==> src/rtl/half_sub_if.sv <==
// Bundle of half_sub operand inputs and registered result outputs.
// The master side drives operands; the slave side is the subtractor.
interface half_sub_if #(
    parameter int WIDTH = 1,
    parameter int CNT_W = 8
);
    logic [WIDTH-1:0] a;
    logic [WIDTH-1:0] b;
    logic             in_valid;
    logic             clr;
    logic [WIDTH-1:0] d;
    logic [WIDTH-1:0] b0;
    logic             out_valid;
    logic             borrow_any;
    logic [CNT_W-1:0] borrow_cnt;

    // Handshake: in_valid qualifies a/b for one cycle; out_valid marks d/b0
    // as the result of the input accepted on the previous edge. No ready.
    modport master (
        output a, b, in_valid, clr,
        input  d, b0, out_valid, borrow_any, borrow_cnt
    );

    modport slave (
        input  a, b, in_valid, clr,
        output d, b0, out_valid, borrow_any, borrow_cnt
    );
endinterface

==> src/rtl/half_sub.sv <==
// Registered bit-wise half subtractor with a sticky borrow flag and a
// saturating count of cycles in which any slice borrowed.
module half_sub #(
    parameter int WIDTH = 1,
    parameter int CNT_W = 8
) (
    input logic       clk,
    input logic       rst_n,
    half_sub_if.slave bus
);
    localparam logic [CNT_W-1:0] CNT_MAX = '1;

    logic [WIDTH-1:0] d_q, d_d;
    logic [WIDTH-1:0] b0_q, b0_d;
    logic             out_valid_q, out_valid_d;
    logic             borrow_any_q, borrow_any_d;
    logic [CNT_W-1:0] borrow_cnt_q, borrow_cnt_d;

    logic [WIDTH-1:0] d_next;
    logic [WIDTH-1:0] b0_next;
    logic             borrow_hit;

    // Slices are independent: no borrow ripples between bits.
    assign d_next     = bus.a ^ bus.b;
    assign b0_next    = ~bus.a & bus.b;
    assign borrow_hit = bus.in_valid & (|b0_next);

    always_comb begin
        d_d          = d_q;
        b0_d         = b0_q;
        out_valid_d  = bus.in_valid;
        borrow_any_d = borrow_any_q;
        borrow_cnt_d = borrow_cnt_q;
        if (bus.in_valid) begin
            d_d  = d_next;
            b0_d = b0_next;
        end
        // clr takes priority over a borrow arriving on the same edge.
        if (bus.clr) begin
            borrow_any_d = 1'b0;
            borrow_cnt_d = '0;
        end else if (borrow_hit) begin
            borrow_any_d = 1'b1;
            if (borrow_cnt_q != CNT_MAX) begin
                borrow_cnt_d = borrow_cnt_q + 1'b1;
            end
        end
    end

    always_ff @(posedge clk or negedge rst_n) begin
        if (!rst_n) begin
            d_q          <= '0;
            b0_q         <= '0;
            out_valid_q  <= 1'b0;
            borrow_any_q <= 1'b0;
            borrow_cnt_q <= '0;
        end else begin
            d_q          <= d_d;
            b0_q         <= b0_d;
            out_valid_q  <= out_valid_d;
            borrow_any_q <= borrow_any_d;
            borrow_cnt_q <= borrow_cnt_d;
        end
    end

    assign bus.d          = d_q;
    assign bus.b0         = b0_q;
    assign bus.out_valid  = out_valid_q;
    assign bus.borrow_any = borrow_any_q;
    assign bus.borrow_cnt = borrow_cnt_q;
endmodule

==> src/flat_wrapper.sv <==
// flat-port wrapper written by rule: the top's interface ports become plain ports
module half_sub_flat 
#(
    parameter int WIDTH = 1,
    parameter int CNT_W = 8
)
  (clk, rst_n, bus_a, bus_b, bus_in_valid, bus_clr, bus_d, bus_b0, bus_out_valid, bus_borrow_any, bus_borrow_cnt);
  half_sub_if #(.WIDTH(WIDTH), .CNT_W(CNT_W)) bus_i ();
  input logic clk;
  input logic rst_n;
  input wire logic [$bits(bus_i.a)-1:0] bus_a;
  input wire logic [$bits(bus_i.b)-1:0] bus_b;
  input wire logic [$bits(bus_i.in_valid)-1:0] bus_in_valid;
  input wire logic [$bits(bus_i.clr)-1:0] bus_clr;
  output wire logic [$bits(bus_i.d)-1:0] bus_d;
  output wire logic [$bits(bus_i.b0)-1:0] bus_b0;
  output wire logic [$bits(bus_i.out_valid)-1:0] bus_out_valid;
  output wire logic [$bits(bus_i.borrow_any)-1:0] bus_borrow_any;
  output wire logic [$bits(bus_i.borrow_cnt)-1:0] bus_borrow_cnt;
  assign bus_i.a = bus_a;
  assign bus_i.b = bus_b;
  assign bus_i.in_valid = bus_in_valid;
  assign bus_i.clr = bus_clr;
  assign bus_d = bus_i.d;
  assign bus_b0 = bus_i.b0;
  assign bus_out_valid = bus_i.out_valid;
  assign bus_borrow_any = bus_i.borrow_any;
  assign bus_borrow_cnt = bus_i.borrow_cnt;
  half_sub #(.WIDTH(WIDTH), .CNT_W(CNT_W)) u_core (.clk(clk), .rst_n(rst_n), .bus(bus_i));
endmodule
==> config.mk <==
export PLATFORM = asap7
export DESIGN_NAME = half_sub_flat
export DESIGN_NICKNAME = d
export VERILOG_FILES = /design/src/rtl/half_sub_if.sv /design/src/rtl/half_sub.sv /design/src/flat_wrapper.sv
export SDC_FILE = /design/constraint.sdc
export NUM_CORES = 1
export LEC_CHECK = 0
export BUFFER_PORTS_ARGS = -buffer_cell BUFx2_ASAP7_75t_R
export CAP_MARGIN = 20
export CORE_MARGIN = 1.5
export CORE_UTILIZATION = 35
export CORNER = WC
export CTS_BUF_LIST = BUFx16f_ASAP7_75t_R
export CTS_CLUSTER_DIAMETER = 40
export DETAILED_ROUTE_END_ITERATION = 10
export GPL_ROUTABILITY_DRIVEN = 0
export PLACE_DENSITY_LB_ADDON = 0.05
export SETUP_SLACK_MARGIN = 40.0
export SLEW_MARGIN = 10
export SYNTH_ARGS = -nofsm -noshare
export SYNTH_HDL_FRONTEND = slang
export SYNTH_SLANG_ARGS = --single-unit
==> constraint.sdc <==
# times in ps, capacitances in fF
create_clock -name clk -period 350 [get_ports clk]
set_clock_uncertainty 15 [all_clocks]
set_input_delay 17.5 -clock clk [delete_from_list [all_inputs] [get_ports clk]]
set_output_delay 17.5 -clock clk [all_outputs]
set_load 0.5 [all_outputs]
==> impl_metrics.sql, run 1 <==
INSERT INTO impl_metrics (metric_group, metric, value, unit) VALUES
('status', 'result_of_the_run', 'finished, violations left', ''),
('status', 'failing_checks', 'setup timing', ''),
('clocking', 'cts_tree', 'done', ''),
('synthesis', 'yosys_register_bits', '12', ''),
('detailed_routing', 'route.antenna.remaining_nets', '0', ''),
('placed_design', 'place_inst', '143', ''),
('clocking', 'cts.clk_slew.worst_paths', '12', 'ps'),
('clocking', 'root_buffer', 'BUFx16f_ASAP7_75t_R', ''),
('synthesis', 'synth-seq-area-share', '47.49', '%'),
('final_layout', 'seq_area', '4.549', 'um2'),
('floorplanning', 'die_w', '8.231', 'um'),
('synthesis', 'netlist_area', '9.579', 'um2'),
('sta', 'clock.fmax', '2755', 'MHz'),
('floorplanning', 'core_region_area', '25.19', 'um2'),
('synthesis', 'synth_area_per_cell', '0.1388', 'um2'),
('final_layout', 'final_nets', '125', ''),
('sta', 'worst_pin_slew', '79.92', 'ps'),
('sta', 'unrepaired_setup_endpoints_after_global_routing', 'true', ''),
('setup_path', 'critPathRequiredTime', '352', 'ps'),
('sta', 'final_min_period_over_clock_period', '103.7', '%'),
('final_layout', 'finished_core_util', '58.10', '%'),
('sta', 'setup_viol', '4', ''),
('placed_design', 'dp_worst_setup_slack', '-17.14', 'ps'),
('floorplanning', 'num_rows', '18', ''),
('setup_path', 'cp.arrival', '365', 'ps'),
('placed_design', 'port_buffers', '17', ''),
('clocking', 'worstSkewPairLatency', '49', 'ps'),
('synthesis', 'post_synth_main_area_contributors', 'DFFASRHQNx1_ASAP7_75t_R (47%), INVx1_ASAP7_75t_R (7.3%), OAI21x1_ASAP7_75t_R (4.9%)', ''),
('global_routing', 'grt_start_max_net_pins', '13', ''),
('final_layout', 'final_layout_size_suffix_gt1_share', '45.76', '%'),
('synthesis', 'synthDominantAreaCellType', 'DFFASRHQNx1_ASAP7_75t_R', ''),
('synthesis', 'synth.top_cell.area_share', '47.49', '%'),
('sta', 'slew_headroom', '75.03', '%'),
('setup_path', 'worstPathMaxFanout', '3', ''),
('final_layout', 'multiInputGateArea', '3.980', 'um2'),
('clocking', 'numCtsBuffers', '3', ''),
('detailed_routing', 'average_via_count_per_standard_cell', '5.110', ''),
('worst_hold_path', 'min_path_type', 'in -> reg', ''),
('synthesis', 'syn-instance-count', '69', ''),
('global_routing', 'grt_usage', '4.088', '%'),
('sta', 'final.setup.worst_slack', '-12.93', 'ps'),
('synthesis', 'synth-warning-count', '1', ''),
('global_routing', 'grt_pass1_vias', '773', ''),
('global_routing', 'grt_pass1_wl', '349', 'um'),
('global_routing', 'grt.overflow.total', '0', ''),
('floorplanning', 'initial_core_util', '38.02', '%'),
('sta', 'final.hold.worst_slack', '0.3176', 'ps'),
('detailed_routing', 'average_wire_per_cell_in_the_routed_design', '1.344', 'um'),
('detailed_routing', 'vias', '787', ''),
('detailed_routing', 'detailed_route_wl', '207', 'um'),
('final_layout', 'fill_cells', '156', ''),
('clocking', 'cts_buffer_depth', '2', ''),
('detailed_routing', 'drt_iter0_markers', '12', ''),
('synthesis', 'netlist-cell-type-count', '24', ''),
('placed_design', 'dp.final_hpwl', '163.8', 'um'),
('sta', 'slew_viol_final', '0', ''),
('detailed_routing', 'drcViolationCount', '0', ''),
('power_and_ir_drop', 'power.ir.vdd_worst', '3.866', 'mV'),
('detailed_routing', 'drt_pre_antenna_iters', '4', ''),
('setup_path', 'critical_setup_path_class', 'reg -> reg', ''),
('power_and_ir_drop', 'power.leakage', '170.5', 'nW'),
('floorplanning', 'dieArea', '67.75', 'um2'),
('sta', 'final-hold-violation-count', '0', ''),
('sta', 'post-route-min-period', '362.9', 'ps'),
('floorplanning', 'floorplan.die.height', '8.231', 'um'),
('final_layout', 'final_cells', '154', ''),
('job', 'timing.max_cap.violations', '0', ''),
('power_and_ir_drop', 'cellPowerDensity', '6251', 'nW/um2'),
('final_layout', 'areaGrowthSynthToFinish', '52.82', '%'),
('setup_path', 'endpoint_kind', 'flop', ''),
('clocking', 'cts_max_level', '1', ''),
('clocking', 'tritoncts_num_sinks', '12', ''),
('setup_path', 'worstSetupStartpointType', 'flop', ''),
('floorplanning', 'design.portCount', '18', ''),
('final_layout', 'num_antenna_cells', '0', '');
[report_power, final]
part	internal, mW	switching (mW)
logic	0.00366	0.00459
clock network	0.0468	0.0148
registers	0.0210	0.000521
total	0.0714	0.0199
[worst paths after layout]
path,startpoint,end,slack (ps),cells after the start
worst max-delay path,u_core.bus.borrow_cnt[3],u_core.bus.borrow_cnt[6],-13,4
worst min-delay path,bus_clr,u_core.bus.borrow_cnt[7],0.3,3
worst max register to register,u_core.bus.borrow_cnt[3],u_core.bus.borrow_cnt[6],-13,4
worst min register to register,u_core.bus.b0,u_core.bus.b0,68,1
max in group asynchronous,rst_n,u_core.bus.borrow_cnt[5],294,3
min in group asynchronous,rst_n,u_core.bus.borrow_cnt[0],6,3
[cell type report]
class                   instances  area share (%)
tie cells                      12           3.586
multi-input cells              36           27.19
clock inverters                 1          0.3984
repair buffers                 38           19.22
clock buffers                   3           6.574
well taps                      36           7.171
flip-flops and latches         12           31.08
inverters                      16           4.781
[worst max-delay path: stages, from the launching register on]
cell	delay (ps)
DFFASRHQNx1_ASAP7_75t_R	95
OR5x1_ASAP7_75t_R	81
OR5x1_ASAP7_75t_R	75
NAND2x1_ASAP7_75t_R	23
AND3x2_ASAP7_75t_R	41
[Yosys cell counts]
cell	number
INVx1_ASAP7_75t_R	16
DFFASRHQNx1_ASAP7_75t_R	12
OAI21x1_ASAP7_75t_R	4
BUFx2_ASAP7_75t_R	3
NOR2x1_ASAP7_75t_R	3
OA211x2_ASAP7_75t_R	3
OA21x2_ASAP7_75t_R	3
OR3x1_ASAP7_75t_R	3
OR5x1_ASAP7_75t_R	3
AO21x1_ASAP7_75t_R	2
AOI211x1_ASAP7_75t_R	2
NAND2x1_ASAP7_75t_R	2
OR4x1_ASAP7_75t_R	2
AND3x1_ASAP7_75t_R	1
AND3x2_ASAP7_75t_R	1
AND4x1_ASAP7_75t_R	1
AND5x1_ASAP7_75t_R	1
AOI21x1_ASAP7_75t_R	1
BUFx6f_ASAP7_75t_R	1
OR2x2_ASAP7_75t_R	1
OR4x2_ASAP7_75t_R	1
OR5x2_ASAP7_75t_R	1
TIEHIx1_ASAP7_75t_R	1
XNOR2x2_ASAP7_75t_R	1
[stage by stage]
stage	area, um2	power (mW)	setup TNS, ps
after floorplan	10.09	0.02594	-130.5
after global placement	13.02	0.02948	-45.71
after detailed placement	13.02	0.02952	-52.02
after CTS	14.49	0.09192	-25.59
after global routing	14.64	0.09367	-92.63
final	14.64	0.09151	-38.01
[cell usage in the layout, fill, tap and decap left out, types with 3 or more instances in the layout]
cell                      n
OAI21x1_ASAP7_75t_R       4
OA211x2_ASAP7_75t_R       3
TIEHIx1_ASAP7_75t_R      12
OR5x1_ASAP7_75t_R         3
DFFASRHQNx1_ASAP7_75t_R  12
BUFx3_ASAP7_75t_R         3
OA21x2_ASAP7_75t_R        3
BUFx16f_ASAP7_75t_R       3
BUFx2_ASAP7_75t_R        35
OR3x1_ASAP7_75t_R         3
INVx1_ASAP7_75t_R        16
[logic make-up after synthesis]
family	share of synthesized area, %
buf+inv	11.11
flops	47.49
compound gates	18.42
xor+xnor	1.674
other cells	0.4566
simple gates	20.85
[registers in the layout, summed over array words and instances, names as in the netlist]
| signal | cells |
|---|---|
| u_core.bus.borrow_cnt | 8 |
| u_core.bus.out_valid | 1 |
| u_core.bus.d | 1 |
| u_core.bus.borrow_any | 1 |
| u_core.bus.b0 | 1 |
[repair_timing]
| action | 4_1_cts | 5_1_grt |
|---|---|---|
| hold endpoints to repair | 18 | 0 |
| resized for setup | 1 | 1 |
| setup endpoints to repair | 8 | 8 |
| pin swaps | 6 | 4 |
| setup buffers | 1 | 1 |
| hold buffers | 5 | 0 |
[layer usage]
layer	global-route usage (%)	up-vias	wire [um]
M6	0	0	0
M7	0	-	0
M2	8.677	414	79
M5	2.214	0	13
M3	7.826	40	99
M1	-	319	-
M4	1.332	14	15
No activity file was read; power rests on OpenSTA's default activity.
==> inputs of run 2 (changes only) <==
ABC_AREA = 1   (was default)
==> run 2 against run 1 <==
The flow now finishes without violations. Critical path type unchanged. Clock-buffer cell count unchanged. Core utilization shrank 2.9 points. Sequential power increased by 14%. First-iteration DRC count is 25% lower. Sequential share of layout area is 4.2 points lower. Global-route usage about the same. Highest routed layer unchanged. Cell count up 13%.
==> impl_metrics.sql, run 2 <==
INSERT INTO impl_metrics (metric_group, metric, value, unit) VALUES
('final_layout', 'final_layout_size_suffix_gt1_share', '42.54', '%'),
('detailed_routing', 'average_via_count_per_standard_cell', '4.747', ''),
('worst_hold_path', 'hold_depth', '3', ''),
('clocking', 'numCtsBuffers', '3', ''),
('synthesis', 'async_flop_share', '100.0', '%'),
('detailed_routing', 'vias', '826', ''),
('sta', 'slew_headroom', '74.09', '%'),
('synthesis', 'syn-instance-count', '84', ''),
('power_and_ir_drop', 'power.clock.fraction', '59.2', '%'),
('setup_path', 'crit_path_cell_trace', 'NOR2x1 -> NAND2x2 -> BUFx6f -> NOR3x2 -> OAI21x1 -> OAI21x1', ''),
('final_layout', 'final_cells', '174', ''),
('clocking', 'cts_buffer_depth', '2', ''),
('detailed_routing', 'm3WireLength', '115', 'um'),
('detailed_routing', 'drcViolationCount', '0', ''),
('sta', 'final_min_period_over_clock_period', '93.09', '%'),
('synthesis', 'synth-warning-count', '1', ''),
('synthesis', 'synthDominantAreaCellType', 'DFFASRHQNx1_ASAP7_75t_R', ''),
('sta', 'unrepaired_setup_endpoints_after_global_routing', 'true', ''),
('power_and_ir_drop', 'cellPowerDensity', '6149', 'nW/um2'),
('status', 'result_of_the_run', 'completed', ''),
('detailed_routing', 'm4_wirelength', '10', 'um'),
('worst_hold_path', 'min_path_type', 'in -> reg', ''),
('power_and_ir_drop', 'comb_power_share', '17.2', '%'),
('floorplanning', 'dieArea', '75.74', 'um2'),
('final_layout', 'areaGrowthSynthToFinish', '48.40', '%'),
('sta', 'slew_viol_final', '0', ''),
('floorplanning', 'design.portCount', '18', ''),
('sta', 'final-hold-violation-count', '0', ''),
('power_and_ir_drop', 'power.leakage', '197.5', 'nW'),
('detailed_routing', 'detailed_route_wl', '226', 'um'),
('floorplanning', 'core_region_area', '30.62', 'um2'),
('power_and_ir_drop', 'power.share.sequential', '23.6', '%'),
('final_layout', 'final_nets', '141', ''),
('synthesis', 'netlist_top_cells_count', 'OAI21x1_ASAP7_75t_R (17), INVx1_ASAP7_75t_R (13), DFFASRHQNx1_ASAP7_75t_R (12), NAND2x1_ASAP7_75t_R (10), AO21x1_ASAP7_75t_R (6)', ''),
('job', 'timing.max_cap.violations', '0', ''),
('setup_path', 'critical-path-slowest-cell', 'DFFASRHQNx1_ASAP7_75t_R', ''),
('placed_design', 'dpl_cell_area', '14.78', 'um2'),
('detailed_routing', 'average_wire_per_cell_in_the_routed_design', '1.299', 'um'),
('global_routing', 'grt_usage', '4.087', '%'),
('setup_path', 'worst-r2r-setup-slack', '24', 'ps'),
('final_layout', 'finished_core_util', '55.19', '%'),
('setup_path', 'crit_family', 'flip-flops', ''),
('power_and_ir_drop', 'netSwitchingFraction', '25.01', '%'),
('detailed_routing', 'dr.max_layer_used', 'M5', ''),
('setup_path', 'worstSetupStartpointType', 'flop', ''),
('synthesis', 'synth_area_per_cell', '0.1356', 'um2'),
('sta', 'fin_setup_tns', '0', 'ps'),
('final_layout', 'layout.cell_area.non_filler', '16.90', 'um2'),
('worst_hold_path', 'min-delay-start', 'bus_clr', ''),
('sta', 'worst_pin_slew', '82.91', 'ps'),
('setup_path', 'regToRegStartpoint', 'u_core.bus.borrow_cnt[3]', ''),
('setup_path', 'critical-path-top-cell-by-count', 'OAI21x1_ASAP7_75t_R', ''),
('power_and_ir_drop', 'power.ir.vdd_worst', '3.981', 'mV'),
('floorplanning', 'initial_core_util', '37.19', '%'),
('global_routing', 'grt_pass1_wl', '391', 'um'),
('clocking', 'cts_tree', 'done', ''),
('setup_path', 'worst_reg2reg_path_depth', '6', ''),
('global_routing', 'grt_pass1_vias', '881', ''),
('global_routing', 'grt.overflow.total', '0', ''),
('sta', 'clock.fmax', '3069', 'MHz'),
('sta', 'post-route-min-period', '325.8', 'ps'),
('setup_path', 'critPathMaxStageDelay', '107', 'ps'),
('setup_path', 'endpoint_kind', 'flop', ''),
('setup_path', 'critical_setup_path_class', 'reg -> reg', ''),
('synthesis', 'dominantRegCellSynth', 'DFFASRHQNx1_ASAP7_75t_R', ''),
('floorplanning', 'floorplan.die.height', '8.703', 'um'),
('clocking', 'root_buffer', 'BUFx16f_ASAP7_75t_R', ''),
('power_and_ir_drop', 'net_switching_component_of_the_power', '0.02599', 'mW'),
('synthesis', 'yosys_register_bits', '12', ''),
('synthesis', 'synth-seq-area-share', '39.95', '%'),
('placed_design', 'port_buffers', '17', ''),
('clocking', 'tritoncts_num_sinks', '12', ''),
('final_layout', 'num_antenna_cells', '0', ''),
('placed_design', 'dp.final_hpwl', '183.4', 'um'),
('setup_path', 'r2r-end', 'u_core.bus.borrow_cnt[1]', ''),
('clocking', 'cts_max_level', '1', ''),
('worst_hold_path', 'timing.hold.worst_endpoint', 'u_core.bus.borrow_cnt[2]', ''),
('detailed_routing', 'm2_length', '85', 'um'),
('synthesis', 'netlist-cell-type-count', '18', ''),
('setup_path', 'worst-path-buf-inv', '1', ''),
('synthesis', 'post-synth-top-count-cell', 'OAI21x1_ASAP7_75t_R', ''),
('synthesis', 'synth.top_cell.area_share', '39.95', '%'),
('power_and_ir_drop', 'internal-power', '0.07772', 'mW'),
('setup_path', 'critPathRequiredTime', '350', 'ps'),
('setup_path', 'worstPathMaxFanout', '7', ''),
('clocking', 'worstSkewPairLatency', '49', 'ps'),
('floorplanning', 'die_w', '8.703', 'um'),
('final_layout', 'mostFrequentLayoutCells', 'BUFx2_ASAP7_75t_R (33), OAI21x1_ASAP7_75t_R (17), INVx1_ASAP7_75t_R (13)', ''),
('detailed_routing', 'route.antenna.remaining_nets', '0', ''),
('clocking', 'cts.clk_slew.worst_paths', '12', 'ps'),
('detailed_routing', 'drt_iter0_markers', '9', ''),
('global_routing', 'grt_start_max_net_pins', '13', ''),
('setup_path', 'cp.arrival', '326', 'ps'),
('final_layout', 'largest_register_ffs', '8', ''),
('synthesis', 'post_synth_main_area_contributors', 'DFFASRHQNx1_ASAP7_75t_R (40%), OAI21x1_ASAP7_75t_R (17%), NAND2x1_ASAP7_75t_R (7.7%)', ''),
('final_layout', 'layout.cells.most_common', 'BUFx2_ASAP7_75t_R', ''),
('synthesis', 'netlist_area', '11.39', 'um2'),
('placed_design', 'place_inst', '160', ''),
('detailed_routing', 'drt_pre_antenna_iters', '2', ''),
('sta', 'setup_viol', '0', ''),
('floorplanning', 'num_rows', '20', '');
## run 2: cell types whose count changed after synthesis, sizes merged, moves of 2 or more
cell    change
OA21        -2
OA211       -3
OR5         -4
AOI211      -2
NAND2       +9
AO21        +4
AND2        +3
OAI21      +13
OR4         -3
OR3         -3
NOR2        +5
XOR2        +3
BUF         -3
NOR3        +2
## run 2: kinds of logic (layout without fill, tap and decap cells)
family                    count (synthesis)  count (layout)  share of synthesized area, %
AOI/OAI and AO/OA                        26              26                         24.97
and+or+nand+nor                          25              25                         22.54
buffers and inverters                    17              56                         7.939
DFF                                      12              12                         39.95
xor gates and xnor gates                  3               3                         4.225
other                                     1              12                        0.3841
## run 2: tightest hold or removal path: cells and delay by family
family / cells / cell delay (ps)
AO/OA/AOI/OAI: 2 / 41
buffers and inverters: 1 / 28
## run 2: what timing repair did
item,in CTS,in global routing
pin swaps,1,5
setup buffers,3,3
setup endpoints to repair,7,8
resized for setup,4,0
hold buffers,4,0
hold endpoints to repair,14,0
## run 2: worst max path at each step
stage,start,slack (ps),end,cells after the start
5_1_grt,u_core.bus.borrow_cnt[0],14,u_core.bus.borrow_cnt[3],6
2_1_floorplan,u_core.bus.borrow_cnt[0],1,u_core.bus.borrow_cnt[3],6
3_3_place_gp,u_core.bus.borrow_cnt[0],9,u_core.bus.borrow_cnt[0],5
4_1_cts,u_core.bus.borrow_cnt[3],21,u_core.bus.borrow_cnt[0],5
6_report,u_core.bus.borrow_cnt[3],24,u_core.bus.borrow_cnt[1],6
3_5_place_dp,u_core.bus.borrow_cnt[0],4,u_core.bus.borrow_cnt[0],5
## run 2: metrics by stage
step | worst slack (ps) | hold WS (ps) | power, mW
after floorplan | 1.361 | -25.75 | 0.03546
final | 24.20 | 2.856 | 0.1039
after global placement | 9.448 | 16.46 | 0.04177
after global routing | 13.81 | 6.414 | 0.1081
after CTS | 20.79 | 2.608 | 0.1050
after detailed placement | 4.247 | 16.07 | 0.04194
## run 2: final cells by class
type / count / area (um2)
Fill cell: 174 / 13.72
Timing Repair Buffer: 36 / 2.785
Clock inverter: 1 / 0.05832
Tap cell: 40 / 1.166
Tie cell: 12 / 0.5249
Inverter: 16 / 0.7582
Sequential cell: 12 / 4.549
Clock buffer: 3 / 0.9623
Multi-Input combinational cell: 54 / 6.094
## run 2: power by group through the flow
stage / clock (mW) / combinational (mW) / sequential [mW]
2_1_floorplan: 0 / 0.0102 / 0.0252
3_3_place_gp: 0 / 0.0170 / 0.0248
4_1_cts: 0.0624 / 0.0181 / 0.0245
6_report: 0.0615 / 0.0179 / 0.0245
3_5_place_dp: 0 / 0.0171 / 0.0248
5_1_grt: 0.0643 / 0.0191 / 0.0246
## run 2: layer usage
layer	up-vias	global-route usage [%]
M1	349	-
M7	-	0
M2	432	7.879
M3	27	8.226
M6	0	0
M4	18	1.492
M5	0	2.381
==> inputs of run 3 (changes only) <==
MAX_ROUTING_LAYER = M5   (was default)
SETUP_SLACK_MARGIN = default   (was 40.0)
==> run 3 against run 2 <==
Final area decreased by 4.2%. Core utilization is 2.3 points lower. Critical path depth unchanged. Clock power about the same. Register-to-register slack lost 9 ps. Non-clock buffer count fell by 5. Sequential power is essentially flat. Fmax fell by 2.7%. Die area is the same.
==> impl_metrics.sql, run 3 (same netlist as run 2, synthesis figures left out) <==
INSERT INTO impl_metrics (metric_group, metric, value, unit) VALUES
('sta', 'post-route-min-period', '334.9', 'ps'),
('setup_path', 'cp.arrival', '335', 'ps'),
('detailed_routing', 'drcViolationCount', '0', ''),
('clocking', 'cts_max_level', '1', ''),
('global_routing', 'grt.overflow.total', '0', ''),
('sta', 'clock.fmax', '2986', 'MHz'),
('final_layout', 'finished_core_util', '52.86', '%'),
('floorplanning', 'num_rows', '20', ''),
('placed_design', 'port_buffers', '17', ''),
('setup_path', 'endpoint_kind', 'flop', ''),
('power_and_ir_drop', 'internal-power', '0.07744', 'mW'),
('final_layout', 'areaGrowthSynthToFinish', '42.13', '%'),
('clocking', 'cts.clk_slew.worst_paths', '12', 'ps'),
('clocking', 'root_buffer', 'BUFx16f_ASAP7_75t_R', ''),
('status', 'result_of_the_run', 'completed', ''),
('floorplanning', 'floorplan.die.height', '8.703', 'um'),
('power_and_ir_drop', 'comb_power_share', '16.8', '%'),
('global_routing', 'grt_m2_usage', '8.445', '%'),
('setup_path', 'critical-path-slowest-cell', 'DFFASRHQNx1_ASAP7_75t_R', ''),
('sta', 'slew_headroom', '62.69', '%'),
('detailed_routing', 'average_via_count_per_standard_cell', '4.970', ''),
('power_and_ir_drop', 'power.ir.vdd_worst', '4.026', 'mV'),
('power_and_ir_drop', 'power.leakage', '180.3', 'nW'),
('final_layout', 'largest_register_ffs', '8', ''),
('detailed_routing', 'average_wire_per_cell_in_the_routed_design', '1.296', 'um'),
('power_and_ir_drop', 'power.clock.fraction', '59.6', '%'),
('setup_path', 'critical_setup_path_class', 'reg -> reg', ''),
('global_routing', 'global_route.peak_usage_layer', 'M2', ''),
('global_routing', 'grt_start_max_net_pins', '13', ''),
('detailed_routing', 'route.antenna.remaining_nets', '0', ''),
('setup_path', 'worst-path-buf-inv', '1', ''),
('sta', 'final-hold-violation-count', '0', ''),
('clocking', 'worstSkewPairLatency', '49', 'ps'),
('global_routing', 'grt_usage', '4.836', '%'),
('power_and_ir_drop', 'netSwitchingFraction', '25.18', '%'),
('setup_path', 'crit_family', 'flip-flops', ''),
('floorplanning', 'die_w', '8.703', 'um'),
('power_and_ir_drop', 'power.share.sequential', '23.6', '%'),
('job', 'timing.max_cap.violations', '0', ''),
('floorplanning', 'dieArea', '75.74', 'um2'),
('final_layout', 'layout.cells.most_common', 'BUFx2_ASAP7_75t_R', ''),
('global_routing', 'grt_pass1_wl', '371', 'um'),
('clocking', 'cts_tree', 'done', ''),
('detailed_routing', 'drt_iter0_markers', '12', ''),
('clocking', 'numCtsBuffers', '3', ''),
('floorplanning', 'initial_core_util', '37.19', '%'),
('setup_path', 'crit_path_cell_trace', 'NOR2x2 -> BUFx2 -> NAND2x1 -> XOR2x2 -> NAND2x1 -> OAI21x1', ''),
('detailed_routing', 'drt_pre_antenna_iters', '2', ''),
('detailed_routing', 'vias', '840', ''),
('sta', 'final.hold.worst_slack', '6.407', 'ps'),
('clocking', 'tritoncts_num_sinks', '12', ''),
('setup_path', 'worstPathMaxFanout', '4', ''),
('sta', 'setup_viol', '0', ''),
('final_layout', 'final_nets', '136', ''),
('sta', 'fin_setup_tns', '0', 'ps'),
('setup_path', 'regToRegStartpoint', 'u_core.bus.borrow_cnt[1]', ''),
('worst_hold_path', 'min_path_type', 'in -> reg', ''),
('final_layout', 'mostFrequentLayoutCells', 'BUFx2_ASAP7_75t_R (31), OAI21x1_ASAP7_75t_R (17), INVx1_ASAP7_75t_R (13)', ''),
('final_layout', 'final_layout_size_suffix_gt1_share', '38.76', '%'),
('detailed_routing', 'detailed_route_wl', '219', 'um'),
('sta', 'worst_pin_slew', '119.4', 'ps'),
('floorplanning', 'design.portCount', '18', ''),
('power_and_ir_drop', 'net_switching_component_of_the_power', '0.02612', 'mW'),
('setup_path', 'critical-path-top-cell-by-count', 'NAND2x1_ASAP7_75t_R', ''),
('setup_path', 'crit_path_start', 'u_core.bus.borrow_cnt[1]', ''),
('sta', 'final_min_period_over_clock_period', '95.70', '%'),
('worst_hold_path', 'min-delay-start', 'bus_clr', ''),
('setup_path', 'critPathMaxStageDelay', '103', 'ps'),
('final_layout', 'num_antenna_cells', '0', ''),
('global_routing', 'grt_use_m3', '6.581', '%'),
('setup_path', 'critPathRequiredTime', '350', 'ps'),
('global_routing', 'grt_pass1_vias', '853', ''),
('global_routing', 'use_m4', '1.119', '%'),
('power_and_ir_drop', 'cellPowerDensity', '6410', 'nW/um2'),
('power_and_ir_drop', 'total_power', '0.1037', 'mW'),
('sta', 'slew_viol_final', '0', ''),
('floorplanning', 'core_region_area', '30.62', 'um2'),
('clocking', 'cts_buffer_depth', '2', ''),
('sta', 'unrepaired_setup_endpoints_after_global_routing', 'false', ''),
('placed_design', 'dp.final_hpwl', '176.8', 'um'),
('setup_path', 'worstSetupStartpointType', 'flop', '');
==> run 3: final cells by class <==
cell class,count,area [um2]
inverters,16,0.7582
repair buffers,31,2.260
clock buffers,3,0.9623
clock inverters,1,0.05832
tie cells,12,0.5249
flip-flops and latches,12,4.549
well taps,40,1.166
multi-input cells,54,5.905
fillers,187,14.43
==> run 3: final timing paths <==
kind	end	slack, ps	cells past startpoint
setup / recovery	u_core.bus.borrow_cnt[4]	15	6
hold / removal	u_core.bus.borrow_cnt[2]	6	3
setup reg to reg	u_core.bus.borrow_cnt[4]	15	6
hold reg to reg	u_core.bus.b0	69	1
max in group asynchronous	u_core.bus.b0	291	3
min in group asynchronous	u_core.bus.out_valid	7	3
==> run 3: worst reg2reg max path, stage delays in order (launching register included) <==
cell and delay [ps]:
DFFASRHQNx1_ASAP7_75t_R 103, NOR2x2_ASAP7_75t_R 30, BUFx2_ASAP7_75t_R 42, NAND2x1_ASAP7_75t_R 24
XOR2x2_ASAP7_75t_R 55, NAND2x1_ASAP7_75t_R 14, OAI21x1_ASAP7_75t_R 18
==> run 3: metrics by stage <==
stage               setup WS [ps]  instances  instance area (um2)
finish                      15.06        169                16.18
global route                5.217        169                16.18
CTS                         5.859        169                16.17
detailed placement          3.719        161                14.86
global placement            5.588        161                14.86
floorplan                 0.06745         95                11.87
==> run 3: power by group through the flow <==
stage          logic [mW]  registers (mW)  clock network [mW]
2_1_floorplan      0.0102          0.0252                   0
3_3_place_gp       0.0171          0.0248                   0
3_5_place_dp       0.0170          0.0249                   0
4_1_cts            0.0176          0.0246              0.0628
5_1_grt            0.0186          0.0246              0.0635
6_report           0.0174          0.0245              0.0618
==> run 3: routing by layer <==
metal  part of all wire [%]  wire length, um  up-vias
M4                      5.0               11       16
M6                        0                0        0
M7                        0                0        -
M5                      5.9               13        0
M3                       45               99       34
M2                       43               95      450
M1                        -                -      340
==> run 3: what timing repair did <==
action / CTS / global route
gates resized for setup: 0 / 1
endpoints found under the hold margin: 14 / 0
setup buffers: 0 / 0
hold buffers: 4 / 0
endpoints found under the setup margin: 0 / 6
